**config.mk**
```make
export PLATFORM = asap7
export DESIGN_NAME = debug_uart_rx_fifo
export DESIGN_NICKNAME = d
export VERILOG_FILES = /design/src/rtl/debug_uart_rx_fifo.sv
export SDC_FILE = /design/constraint.sdc
export NUM_CORES = 1
export LEC_CHECK = 0
export BUFFER_PORTS_ARGS = -buffer_cell BUFx2_ASAP7_75t_R
export CAP_MARGIN = 30
export CORE_ASPECT_RATIO = 1.5
export CORE_UTILIZATION = 45
export CORNER = WC
export DETAILED_ROUTE_END_ITERATION = 12
export PLACE_DENSITY = 0.66
export SLEW_MARGIN = 0
export SYNTH_ARGS = -nofsm -noshare
export SYNTH_HDL_FRONTEND = slang
export SYNTH_SLANG_ARGS = --single-unit
```
**constraint.sdc**
```tcl
# times in ps, capacitances in fF
create_clock -name clk -period 1810 [get_ports clk]
set_input_delay 271.5 -clock clk [delete_from_list [all_inputs] [get_ports clk]]
set_output_delay 271.5 -clock clk [all_outputs]
set_load 2 [all_outputs]
```
**src/rtl/debug_uart_rx_fifo.sv**
```systemverilog
`default_nettype none
// ============================================================================
// Module   : debug_uart_rx_fifo
// Purpose  : Receive half of the debug UART. Deserialises 8N1 frames at a
//            fixed bit rate from an asynchronous pin and queues good bytes in
//            a small circular FIFO that the CPU drains with a read strobe.
//            Framing and overrun errors are kept as sticky flags.
// Revision : 1.0 - initial release
// ----------------------------------------------------------------------------
// Ports
//   clk        in   1      core clock, all logic on rising edge
//   rst_n      in   1      synchronous active-low reset
//   uart_rxd   in   1      asynchronous serial input, idle high
//   rd_en      in   1      pop strobe, one cycle per byte (ignored if empty)
//   clr_err    in   1      one-cycle strobe clearing frame_err and overrun
//   rd_data    out  8      byte at FIFO head (valid while rx_valid)
//   rx_valid   out  1      FIFO not empty; also used as the interrupt line
//   rx_count   out  PW+1   number of bytes held, 0..FIFO_DEPTH
//   frame_err  out  1      sticky: a stop bit was sampled low
//   overrun    out  1      sticky: a good byte was dropped on a full FIFO
// ============================================================================
module debug_uart_rx_fifo #(
  parameter int CLK_HZ     = 64_000_000,
  parameter int BIT_RATE   = 9600,
  parameter int FIFO_DEPTH = 4
) (
  input  logic                             clk,
  input  logic                             rst_n,
  input  logic                             uart_rxd,
  input  logic                             rd_en,
  input  logic                             clr_err,
  output logic [7:0]                       rd_data,
  output logic                             rx_valid,
  output logic [$clog2(FIFO_DEPTH):0]      rx_count,
  output logic                             frame_err,
  output logic                             overrun
);

  // --------------------------------------------------------------------------
  // Derived constants
  // --------------------------------------------------------------------------
  localparam int CPB  = CLK_HZ / BIT_RATE;      // clocks per bit
  localparam int HALF = CPB / 2;                // clocks to mid start bit
  localparam int CW   = $clog2(CPB);            // bit-timer width
  localparam int PW   = $clog2(FIFO_DEPTH);     // FIFO address width

  localparam logic [CW-1:0] CNT_HALF_END = CW'(HALF - 1);
  localparam logic [CW-1:0] CNT_BIT_END  = CW'(CPB - 1);
  localparam logic [PW:0]   FULL_COUNT   = (PW + 1)'(FIFO_DEPTH);

  // Reject parameter sets the timing and pointer arithmetic cannot support.
  generate
    if (CPB < 4) begin : g_cpb_check
      $error("debug_uart_rx_fifo: CLK_HZ/BIT_RATE must be at least 4");
    end
    if ((FIFO_DEPTH < 2) || ((1 << PW) != FIFO_DEPTH)) begin : g_depth_check
      $error("debug_uart_rx_fifo: FIFO_DEPTH must be a power of two >= 2");
    end
  endgenerate

  // --------------------------------------------------------------------------
  // Input synchroniser. Both stages reset high so that reset itself never
  // looks like a start bit.
  // --------------------------------------------------------------------------
  logic sync_meta;
  logic rxs;

  always_ff @(posedge clk) begin
    if (!rst_n) begin
      sync_meta <= 1'b1;
      rxs       <= 1'b1;
    end else begin
      sync_meta <= uart_rxd;
      rxs       <= sync_meta;
    end
  end

  // --------------------------------------------------------------------------
  // Receive FSM
  // --------------------------------------------------------------------------
  typedef enum logic [2:0] {
    WAIT_IDLE = 3'd0,   // line must be seen high before any frame is accepted
    IDLE      = 3'd1,   // waiting for a falling edge
    START     = 3'd2,   // timing to the middle of the start bit
    DATA      = 3'd3,   // sampling eight data bits, LSB first
    STOP      = 3'd4    // sampling the stop bit
  } state_t;

  state_t         state;
  logic [CW-1:0]  bit_cnt;
  logic [2:0]     bit_idx;
  logic [7:0]     shreg;

  // The stop-bit sample instant decides between delivering and rejecting
  // the byte; both decisions act in that same cycle.
  logic stop_sample;
  logic push;
  logic ferr_set;

  assign stop_sample = (state == STOP) && (bit_cnt == CNT_BIT_END);
  assign push        = stop_sample &&  rxs;
  assign ferr_set    = stop_sample && !rxs;

  always_ff @(posedge clk) begin
    if (!rst_n) begin
      state   <= WAIT_IDLE;
      bit_cnt <= '0;
      bit_idx <= '0;
      shreg   <= '0;
    end else begin
      case (state)
        WAIT_IDLE: begin
          // A line held low (break, or low out of reset) is ignored until
          // it returns to the idle level.
          if (rxs) begin
            state <= IDLE;
          end
        end

        IDLE: begin
          if (!rxs) begin
            state   <= START;
            bit_cnt <= '0;
          end
        end

        START: begin
          if (bit_cnt == CNT_HALF_END) begin
            if (!rxs) begin
              // Still low at mid start bit: genuine frame. From here every
              // sample lands one full bit period later, i.e. mid-bit.
              state   <= DATA;
              bit_cnt <= '0;
              bit_idx <= '0;
            end else begin
              state <= IDLE;   // short low pulse, treat as noise
            end
          end else begin
            bit_cnt <= bit_cnt + 1'b1;
          end
        end

        DATA: begin
          if (bit_cnt == CNT_BIT_END) begin
            shreg   <= {rxs, shreg[7:1]};
            bit_cnt <= '0;
            bit_idx <= bit_idx + 3'd1;
            if (bit_idx == 3'd7) begin
              state <= STOP;
            end
          end else begin
            bit_cnt <= bit_cnt + 1'b1;
          end
        end

        STOP: begin
          if (bit_cnt == CNT_BIT_END) begin
            bit_cnt <= '0;
            // A low stop bit may be the start of a break, so wait for the
            // line to go idle again before hunting for the next frame.
            state   <= rxs ? IDLE : WAIT_IDLE;
          end else begin
            bit_cnt <= bit_cnt + 1'b1;
          end
        end

        default: begin
          state <= WAIT_IDLE;
        end
      endcase
    end
  end

  // --------------------------------------------------------------------------
  // FIFO. Pointers carry one extra bit so full and empty are distinguishable
  // and the occupancy is simply their difference.
  // --------------------------------------------------------------------------
  logic [7:0]  mem [FIFO_DEPTH];
  logic [PW:0] wptr;
  logic [PW:0] rptr;
  logic [PW:0] count;
  logic        empty;
  logic        full;
  logic        pop;
  logic        push_ok;
  logic        drop;

  assign count   = wptr - rptr;
  assign empty   = (wptr == rptr);
  assign full    = (count == FULL_COUNT);
  assign pop     = rd_en && !empty;
  // A pop in the same cycle frees the slot the incoming byte needs.
  assign push_ok = push && (!full || pop);
  assign drop    = push && full && !pop;

  always_ff @(posedge clk) begin
    if (!rst_n) begin
      wptr <= '0;
      rptr <= '0;
    end else begin
      if (push_ok) begin
        wptr <= wptr + 1'b1;
      end
      if (pop) begin
        rptr <= rptr + 1'b1;
      end
    end
  end

  // Storage needs no reset: nothing is visible until a write has occurred.
  always_ff @(posedge clk) begin
    if (push_ok && rst_n) begin
      mem[wptr[PW-1:0]] <= shreg;
    end
  end

  assign rd_data  = mem[rptr[PW-1:0]];
  assign rx_valid = !empty;
  assign rx_count = count;

  // --------------------------------------------------------------------------
  // Sticky error flags. A set event in the same cycle as clr_err wins so no
  // error can slip past the CPU unseen.
  // --------------------------------------------------------------------------
  always_ff @(posedge clk) begin
    if (!rst_n) begin
      frame_err <= 1'b0;
      overrun   <= 1'b0;
    end else begin
      if (ferr_set) begin
        frame_err <= 1'b1;
      end else if (clr_err) begin
        frame_err <= 1'b0;
      end

      if (drop) begin
        overrun <= 1'b1;
      end else if (clr_err) begin
        overrun <= 1'b0;
      end
    end
  end

endmodule
`default_nettype wire

```
==> Word-level counts from Yosys, hierarchy flattened <==
Memory sizes are Yosys's and may differ from the RTL's. A register that Yosys moved wholly into a read port is not among the register bits.
Cells that the tools add are included.
{ "word_totals": {"regBits": 37, "ram_bits": 32, "mem_count": 1} }
{ "memory_table": {"columns": ["memory", "words", "width", "rd", "rd_ports_with_merged_regs", "wr", "line", "source"], "rows": [
  ["mem", 4, 8, 1, 1, 1, "178", "logic [7:0] mem [FIFO_DEPTH];"]
]} }
{ "classes": {"n_addsub": 5, "n_eq_ne": 16, "mux": 24, "n_reduce_logical": 22} }
{ "op_table": {"columns": ["operator", "n"], "rows": [
  ["$mux 13", 3],
  ["$pmux 13 s3", 1],
  ["$mux 3", 9],
  ["$pmux 3 s5", 1],
  ["$add 13x1->13 const B", 1],
  ["$eq 13x12->1 const B", 1],
  ["$eq 13x13->1 const B", 1],
  ["$ne 2x2->1 const B", 6],
  ["$add 3x1->3 const B", 3],
  ["$eq 3x3->1 const B", 3],
  ["$logic_and 1x1->1", 8],
  ["$eq 3x2->1 const B", 2],
  ["$mux 1", 6],
  ["$mux 2", 3],
  ["$pmux 3 s2", 1],
  ["$reduce_and 6->1", 1],
  ["$reduce_bool 2->1", 3],
  ["$logic_not 1->1", 4],
  ["$reduce_and 4->1", 1],
  ["$eq 3x1->1 const B", 1],
  ["$eq 3x3->1", 1],
  ["$logic_not 3->1", 1],
  ["$reduce_bool 3->1", 1],
  ["$sub 3x3->3", 1],
  ["other kinds (4)", 4]
]} }

==> Depth between registers and ports, before layout <==
Gate-level depths: netlist of the first run.
{ "depth": {"depth_word": 8, "mapped_depth": 10, "mapped_depth_nobuf": 8} }

==> Least setup slack after synthesis of the first run <==
OpenSTA, ideal clock, no wires.
{ "synth_path": {"path_kind": "register to output", "from": "register rptr[0]", "to": "output rx_valid", "arrival_ps": 347.1, "required_time_ps": 1538.5, "path_slack_ps": 1191.4, "stages_incl_launch_ff": 5, "path_buffers": 0, "cell_sequence": "DFFHQNx1 INVx1 NAND2x1 FAx1 NAND3x1"} }
{ "synth_via": {"elab_chain_cells": 2} }
{ "synth_lines": {"columns": ["item", "line", "source"], "rows": [
  ["start: declaration", "180", "logic [PW:0] rptr;"],
  ["start signal: assignment", "205", "rptr <= rptr + 1'b1;"],
  ["$eq 3x3->1", "189", "assign empty = (wptr == rptr);"],
  ["$logic_not 1->1", "218", "assign rx_valid = !empty;"],
  ["end: declaration", "33", "output logic rx_valid,"]
]} }
No other way between the ends.

==> Final worst setup path of the first run <==
Ends and elaborated chain as after synthesis.

==> impl_metrics.py, run 1 <==
metrics = {
    "final_layout": {
        "fin_cells": 536,
        "leading_cell_types_in_the_layout_fill_and_taps_excluded": "DFFHQNx1_ASAP7_75t_R (70), INVx1_ASAP7_75t_R (56), NAND2x1_ASAP7_75t_R (53)",
        "diodes": 0,
        "design.final.nets": 439,
        "mostFrequentLayoutCell": "DFFHQNx1_ASAP7_75t_R",
        "design_area_sq_um": 57.2,
        "area_growth_syn_to_layout_pct": 5.11,
        "post_route_cells_drive_above_1_share": 0.308,
    },
    "drt": {
        "finalWirelength_um": 879,
        "m3RoutedLength_um": 486,
        "drcViolationCount": 0,
        "drt-initial-drc-count": 88,
        "via_total_after_detailed_routing": 3506,
        "routed_length_on_m4_um": 33,
        "antenna_violating_nets_post_route": 0,
        "wl_per_cell_um": 1.64,
        "post_drt_via_cell_ratio": 6.54,
        "wl_m2_um": 338,
        "first_pass_iters": 3,
        "highest_layer": "M5",
    },
    "grt": {
        "grt_start_max_net_pins": 39,
        "global_route.usage.total": 0.0659,
        "wire_length_of_the_first_global_routing_pass_mm": 1.50,
        "first_global_vias": 3375,
        "globalRouteOverflowTotal": 0,
    },
    "sta": {
        "final_setup_fails": 0,
        "rsz0062_at_grt": "false",
        "finalWorstPathRequiredPeriod_ps": 779,
        "worst_clock_skew_ps": 6.86,
        "final-hold-violation-count": 0,
        "max_clock_freq_ghz": 1.28,
        "setup-tns-final_ps": 0,
        "fin_ws_ps": 1031,
        "fin_crit_sh": 0.430,
        "max-slew-margin-rel": 0.288,
        "slew_violations": 0,
        "worst_margin_pin_slew_ps": 228,
    },
    "cts": {
        "cts.htree.levels": 3,
        "post_cts_repair_setup_buffers": 0,
        "cts_resized": 0,
        "clock_slew_at_the_register_clock_pins_of_the_worst_setup_and_hold_paths_ps": 35,
        "clock-root-buffer": "BUFx4_ASAP7_75t_R",
        "tritoncts_clock_tree": "done",
        "clock_latency_ps": 92,
        "cts_buffers": 9,
        "cts.path.max_buffers": 2,
        "post_cts_hold_buffer_count": 0,
        "cts_sinks": 71,
    },
    "critical_path": {
        "critical_path_peak_fanout": 4,
        "crit_type": "register to output pin",
        "rr_worst_depth": 8,
        "critPathCaptureType": "output pin",
        "crit_path_start_kind": "register",
        "arrival_time_at_the_worst_endpoint_ps": 507,
        "critical_path_required_ps": 1539,
    },
    "place": {
        "placed_cells": 520,
        "pre_cts_slack_ps": 1055,
        "portBuffers": 18,
        "post_dp_cell_area_sq_um": 55.2,
        "routabilityCongestion": 0.518,
        "hpwlAfterDp_um": 637,
    },
    "floorplanning": {
        "core_area_sq_um": 118,
        "std_cell_rows": 49,
        "initial_core_util": 0.462,
        "overall_die_width_um": 11.0,
        "boundaryPins": 19,
        "die_area_sq_um": 170,
        "die_boundary_height_um": 15.5,
    },
    "synth": {
        "netlist_instances": 442,
        "yosys_warnings": 1,
        "syn-cell-area_sq_um": 54.4,
        "synth.lib_cells_used.distinct": 36,
        "postSynthRegisterBits": 71,
        "syn_area_per_cell_sq_um": 0.123,
        "synth_fp_nets": 448,
        "sequential_fraction_of_the_synthesis_area": 0.380,
    },
    "power_and_ir_drop": {
        "powerDensity_nw_per_um2": 1780,
        "finalPower_uw": 102,
        "static-leakage-power_nw": 682,
        "power.ir.vdd_worst_v": 0.000696,
    },
    "worst_hold_path": {
        "holdCritPathClass": "register to register",
        "hold_path_depth": 1,
    },
    "outcome": {
        "result_of_the_run": "complete, no violations",
    },
    "job": {
        "max_cap_violations": 0,
    },
}
flip-flops by register name, summed over array words and instances, names as in the netlist, named ones only:
signal	count
mem	32
bit_cnt	13
shreg	8
bit_idx	3
rptr	3
state	3
wptr	3
frame_err	1
overrun	1
rxs	1
sync_meta	1
kinds of logic (layout without fill, tap and decap cells):
kind of cell | Yosys count | in the layout | share of synthesized area
AO/OA/AOI/OAI | 109 | 109 | 0.217
XOR/XNOR | 9 | 9 | 0.0268
flip-flops | 71 | 71 | 0.380
AND/OR/NAND/NOR | 157 | 157 | 0.264
adder cells (fa/ha/maj) | 1 | 1 | 0.00375
buffers and inverters | 95 | 91 | 0.108
worst max-delay path, cell delays in order, from the launching register on:
cell                  delay [ps]
DFFHQNx1_ASAP7_75t_R         104
INVx1_ASAP7_75t_R             33
NAND2x1_ASAP7_75t_R           31
FAx1_ASAP7_75t_R             157
NAND3x1_ASAP7_75t_R           47
BUFx2_ASAP7_75t_R             43
synth_stat cells:
library cell          number  share of area
NAND3x1_ASAP7_75t_R        1         0.0029
XOR2x2_ASAP7_75t_R         3         0.0088
BUFx6f_ASAP7_75t_R         4          0.011
AND4x1_ASAP7_75t_R         9          0.017
AO221x1_ASAP7_75t_R        3         0.0080
AND3x1_ASAP7_75t_R        15          0.024
OA31x2_ASAP7_75t_R         3          0.012
OR2x2_ASAP7_75t_R          6         0.0096
XNOR2x1_ASAP7_75t_R        1         0.0032
NOR2x1_ASAP7_75t_R        16          0.026
AO21x1_ASAP7_75t_R        30          0.048
BUFx2_ASAP7_75t_R         27          0.036
DFFHQNx1_ASAP7_75t_R      71           0.38
AO22x1_ASAP7_75t_R         2         0.0048
INVx2_ASAP7_75t_R          1         0.0011
OR4x1_ASAP7_75t_R          7          0.013
OA21x2_ASAP7_75t_R        40          0.075
NOR3x1_ASAP7_75t_R         1         0.0029
AND5x1_ASAP7_75t_R         1         0.0021
AND4x2_ASAP7_75t_R         1         0.0021
OR3x1_ASAP7_75t_R         24          0.039
XNOR2x2_ASAP7_75t_R        5          0.015
BUFx3_ASAP7_75t_R          4         0.0064
BUFx12f_ASAP7_75t_R        1         0.0048
BUFx4f_ASAP7_75t_R         2         0.0043
NAND2x1_ASAP7_75t_R       53          0.085
OR4x2_ASAP7_75t_R          3         0.0064
AO31x2_ASAP7_75t_R         1         0.0043
INVx1_ASAP7_75t_R         56          0.045
OA211x2_ASAP7_75t_R       21          0.045
OAI21x1_ASAP7_75t_R        1         0.0021
AO32x1_ASAP7_75t_R         6          0.013
FAx1_ASAP7_75t_R           1         0.0037
AOI21x1_ASAP7_75t_R        2         0.0043
OR5x1_ASAP7_75t_R          4         0.0086
AND2x2_ASAP7_75t_R        16          0.026
through the flow:
stage                util  hold slack (ps)
floorplan               -             67.4
global placement    0.469             70.2
detailed placement  0.469             69.1
CTS                 0.485             69.1
global route        0.485             71.5
finish              0.485             68.3
area by class of cell:
class	instances	area [sq um]
Inverter	57	2.51
Multi-Input combinational cell	276	27.8
Timing Repair Buffer	18	1.31
Fill cell	640	60.7
Clock buffer	13	1.75
Sequential cell	71	20.7
Clock inverter	3	0.248
Tap cell	98	2.86
layer usage:
layer	up-vias	GRT usage
M5	0	0.0202
M3	89	0.152
M1	1462	-
M6	0	0
M2	1932	0.128
M7	-	0
M4	23	0.0158
report_power, final:
group          switching (mW)  leakage (nW)  internal, mW  total (mW)
Sequential            0.00350           201        0.0390      0.0427
Combinational          0.0143           445        0.0161      0.0309
Clock                  0.0130          35.7        0.0150      0.0280
Total                  0.0309           682        0.0701       0.102
final timing paths:
path	startpoint	to	slack, ps
setup / recovery	rptr[0]	rx_valid	1031
hold / removal	sync_meta	rxs	68
hold reg to reg	sync_meta	rxs	68
setup reg to reg	rptr[0]	mem[2][4]	1123
Note: power is estimated with default switching activity, not from simulation.
==> inputs of run 2 (changes only) <==
- PLACE_DENSITY: 0.66 -> 0.68
- clock period: 1810 -> 640 ps (I/O delays scaled with it)
==> impl_metrics.py, run 2 (same netlist as run 1, synthesis figures left out) <==
metrics = {
    "worst_hold_path": {
        "hold_path_depth": 2,
        "holdCritPathClass": "primary input to register",
    },
    "power_and_ir_drop": {
        "static-leakage-power_nw": 694,
        "seq_power_share": 0.422,
        "net-switching-power_uw": 86.5,
        "share_comb_of_total_power": 0.308,
        "internal_power_uw": 198,
        "power.ir.vdd_worst_v": 0.00118,
        "sw_frac": 0.303,
        "powerDensity_nw_per_um2": 4930,
        "power.clock.fraction": 0.270,
    },
    "place": {
        "pre_cts_slack_ps": 47.7,
        "portBuffers": 18,
        "routabilityCongestion": 0.535,
        "hpwlAfterDp_um": 644,
    },
    "grt": {
        "globalRouteOverflowTotal": 0,
        "wire_length_of_the_first_global_routing_pass_mm": 1.50,
        "global_route.usage.total": 0.0667,
        "grt_start_max_net_pins": 38,
        "first_global_vias": 3395,
    },
    "critical_path": {
        "critical_path_required_ps": 711,
        "cp_top_family": "simple AND/OR/NAND/NOR gates",
        "crit_type": "register to register",
        "critPathMaxStageDelay_ps": 118,
        "crit_path_top_delay_cell": "FAx1_ASAP7_75t_R",
        "arrival_time_at_the_worst_endpoint_ps": 668,
        "cpMostUsedCell": "NAND2x1_ASAP7_75t_R",
        "path_cells": "INVx1 -> NAND2x1 -> FAx1 -> AO31x2 -> AND4x2 -> OR4x1 -> BUFx2 -> NAND2x1 -> OA21x2",
        "critical_path_buf_inv_count": 2,
        "critical_path_peak_fanout": 16,
        "critPathCaptureType": "register",
        "crit_path_start_kind": "register",
        "rr_worst_depth": 9,
        "total_number_of_cells_along_the_worst_setup_path": 9,
    },
    "cts": {
        "post_cts_repair_setup_buffers": 0,
        "tritoncts_clock_tree": "done",
        "cts_resized": 0,
        "cts_sinks": 71,
        "clock_slew_at_the_register_clock_pins_of_the_worst_setup_and_hold_paths_ps": 34,
        "clock-root-buffer": "BUFx4_ASAP7_75t_R",
        "cts.path.max_buffers": 2,
        "post_cts_hold_buffer_count": 0,
        "cts_buffers": 9,
        "clock_latency_ps": 91,
        "cts.htree.levels": 3,
    },
    "sta": {
        "finalWorstPathRequiredPeriod_ps": 597,
        "slew_violations": 0,
        "final_setup_fails": 0,
        "max-slew-margin-rel": 0.306,
        "fin_crit_sh": 0.933,
        "max_clock_freq_ghz": 1.67,
        "worst_margin_pin_slew_ps": 222,
        "setup-tns-final_ps": 0,
        "final-hold-violation-count": 0,
        "rsz0062_at_grt": "false",
        "worst_clock_skew_ps": 6.04,
        "fin_ws_ps": 42.8,
    },
    "drt": {
        "post_drt_via_cell_ratio": 6.59,
        "finalWirelength_um": 897,
        "m3RoutedLength_um": 500,
        "antenna_violating_nets_post_route": 0,
        "drt-initial-drc-count": 78,
        "drcViolationCount": 0,
        "via_total_after_detailed_routing": 3592,
        "first_pass_iters": 4,
        "wl_m2_um": 334,
        "routed_length_on_m4_um": 40,
        "wl_per_cell_um": 1.65,
    },
    "outcome": {
        "result_of_the_run": "complete, no violations",
    },
    "final_layout": {
        "largest_register_ff_count": 32,
        "post_route_cells_drive_above_1_share": 0.322,
        "mostFrequentLayoutCell": "DFFHQNx1_ASAP7_75t_R",
        "leading_cell_types_in_the_layout_fill_and_taps_excluded": "DFFHQNx1_ASAP7_75t_R (70), INVx1_ASAP7_75t_R (56), NAND2x1_ASAP7_75t_R (53)",
        "area_growth_syn_to_layout_pct": 6.24,
        "design.final.nets": 448,
        "diodes": 0,
    },
    "floorplanning": {
        "core_area_sq_um": 118,
        "std_cell_rows": 49,
        "die_boundary_height_um": 15.5,
        "initial_core_util": 0.462,
        "die_area_sq_um": 170,
        "overall_die_width_um": 11.0,
        "boundaryPins": 19,
    },
    "job": {
        "max_cap_violations": 0,
    },
}
-- run 2: power groups by stage --
stage	registers, mW	logic [mW]	clock network (mW)
5_1_grt	0.121	0.0928	0.0807
6_report	0.120	0.0880	0.0770
2_1_floorplan	0.120	0.0762	0
3_3_place_gp	0.124	0.0873	0
3_5_place_dp	0.124	0.0880	0
4_1_cts	0.120	0.0882	0.0777
-- run 2: metrics by stage --
step                area, sq um  power (mW)   util  hold slack (ps)  std cells
floorplan                  54.4       0.196      -             67.4        442
global placement           55.9       0.211  0.474             69.3        529
detailed placement         55.9       0.212  0.474             70.1        529
CTS                        57.8       0.286  0.491             34.8        545
global route               57.8       0.295  0.491             30.2        545
finish                     57.8       0.285  0.491             36.3        545
-- run 2: per-layer routing --
layer,track usage,vias up,share of wire
M1,-,1481,-
M2,0.126,1972,0.37
M3,0.155,114,0.56
M4,0.0181,25,0.045
M5,0.0205,0,0.023
M6,0,0,0
M7,0,-,0
-- run 2: layout make-up --
class / instances / area, sq um
clock buffers: 15 / 1.85
repair buffers: 27 / 2.00
inverters: 57 / 2.51
flip-flops and latches: 71 / 20.7
multi-input cells: 276 / 27.8
fillers: 625 / 60.0
well taps: 98 / 2.86
clock inverters: 1 / 0.0729
-- run 2: worst paths after layout --
kind	start	slack (ps)	endpoint
worst max-delay path	rptr[0]	43	mem[1][7]
worst min-delay path	uart_rxd	36	sync_meta
worst max register to register	rptr[0]	43	mem[1][7]
worst min register to register	sync_meta	67	rxs
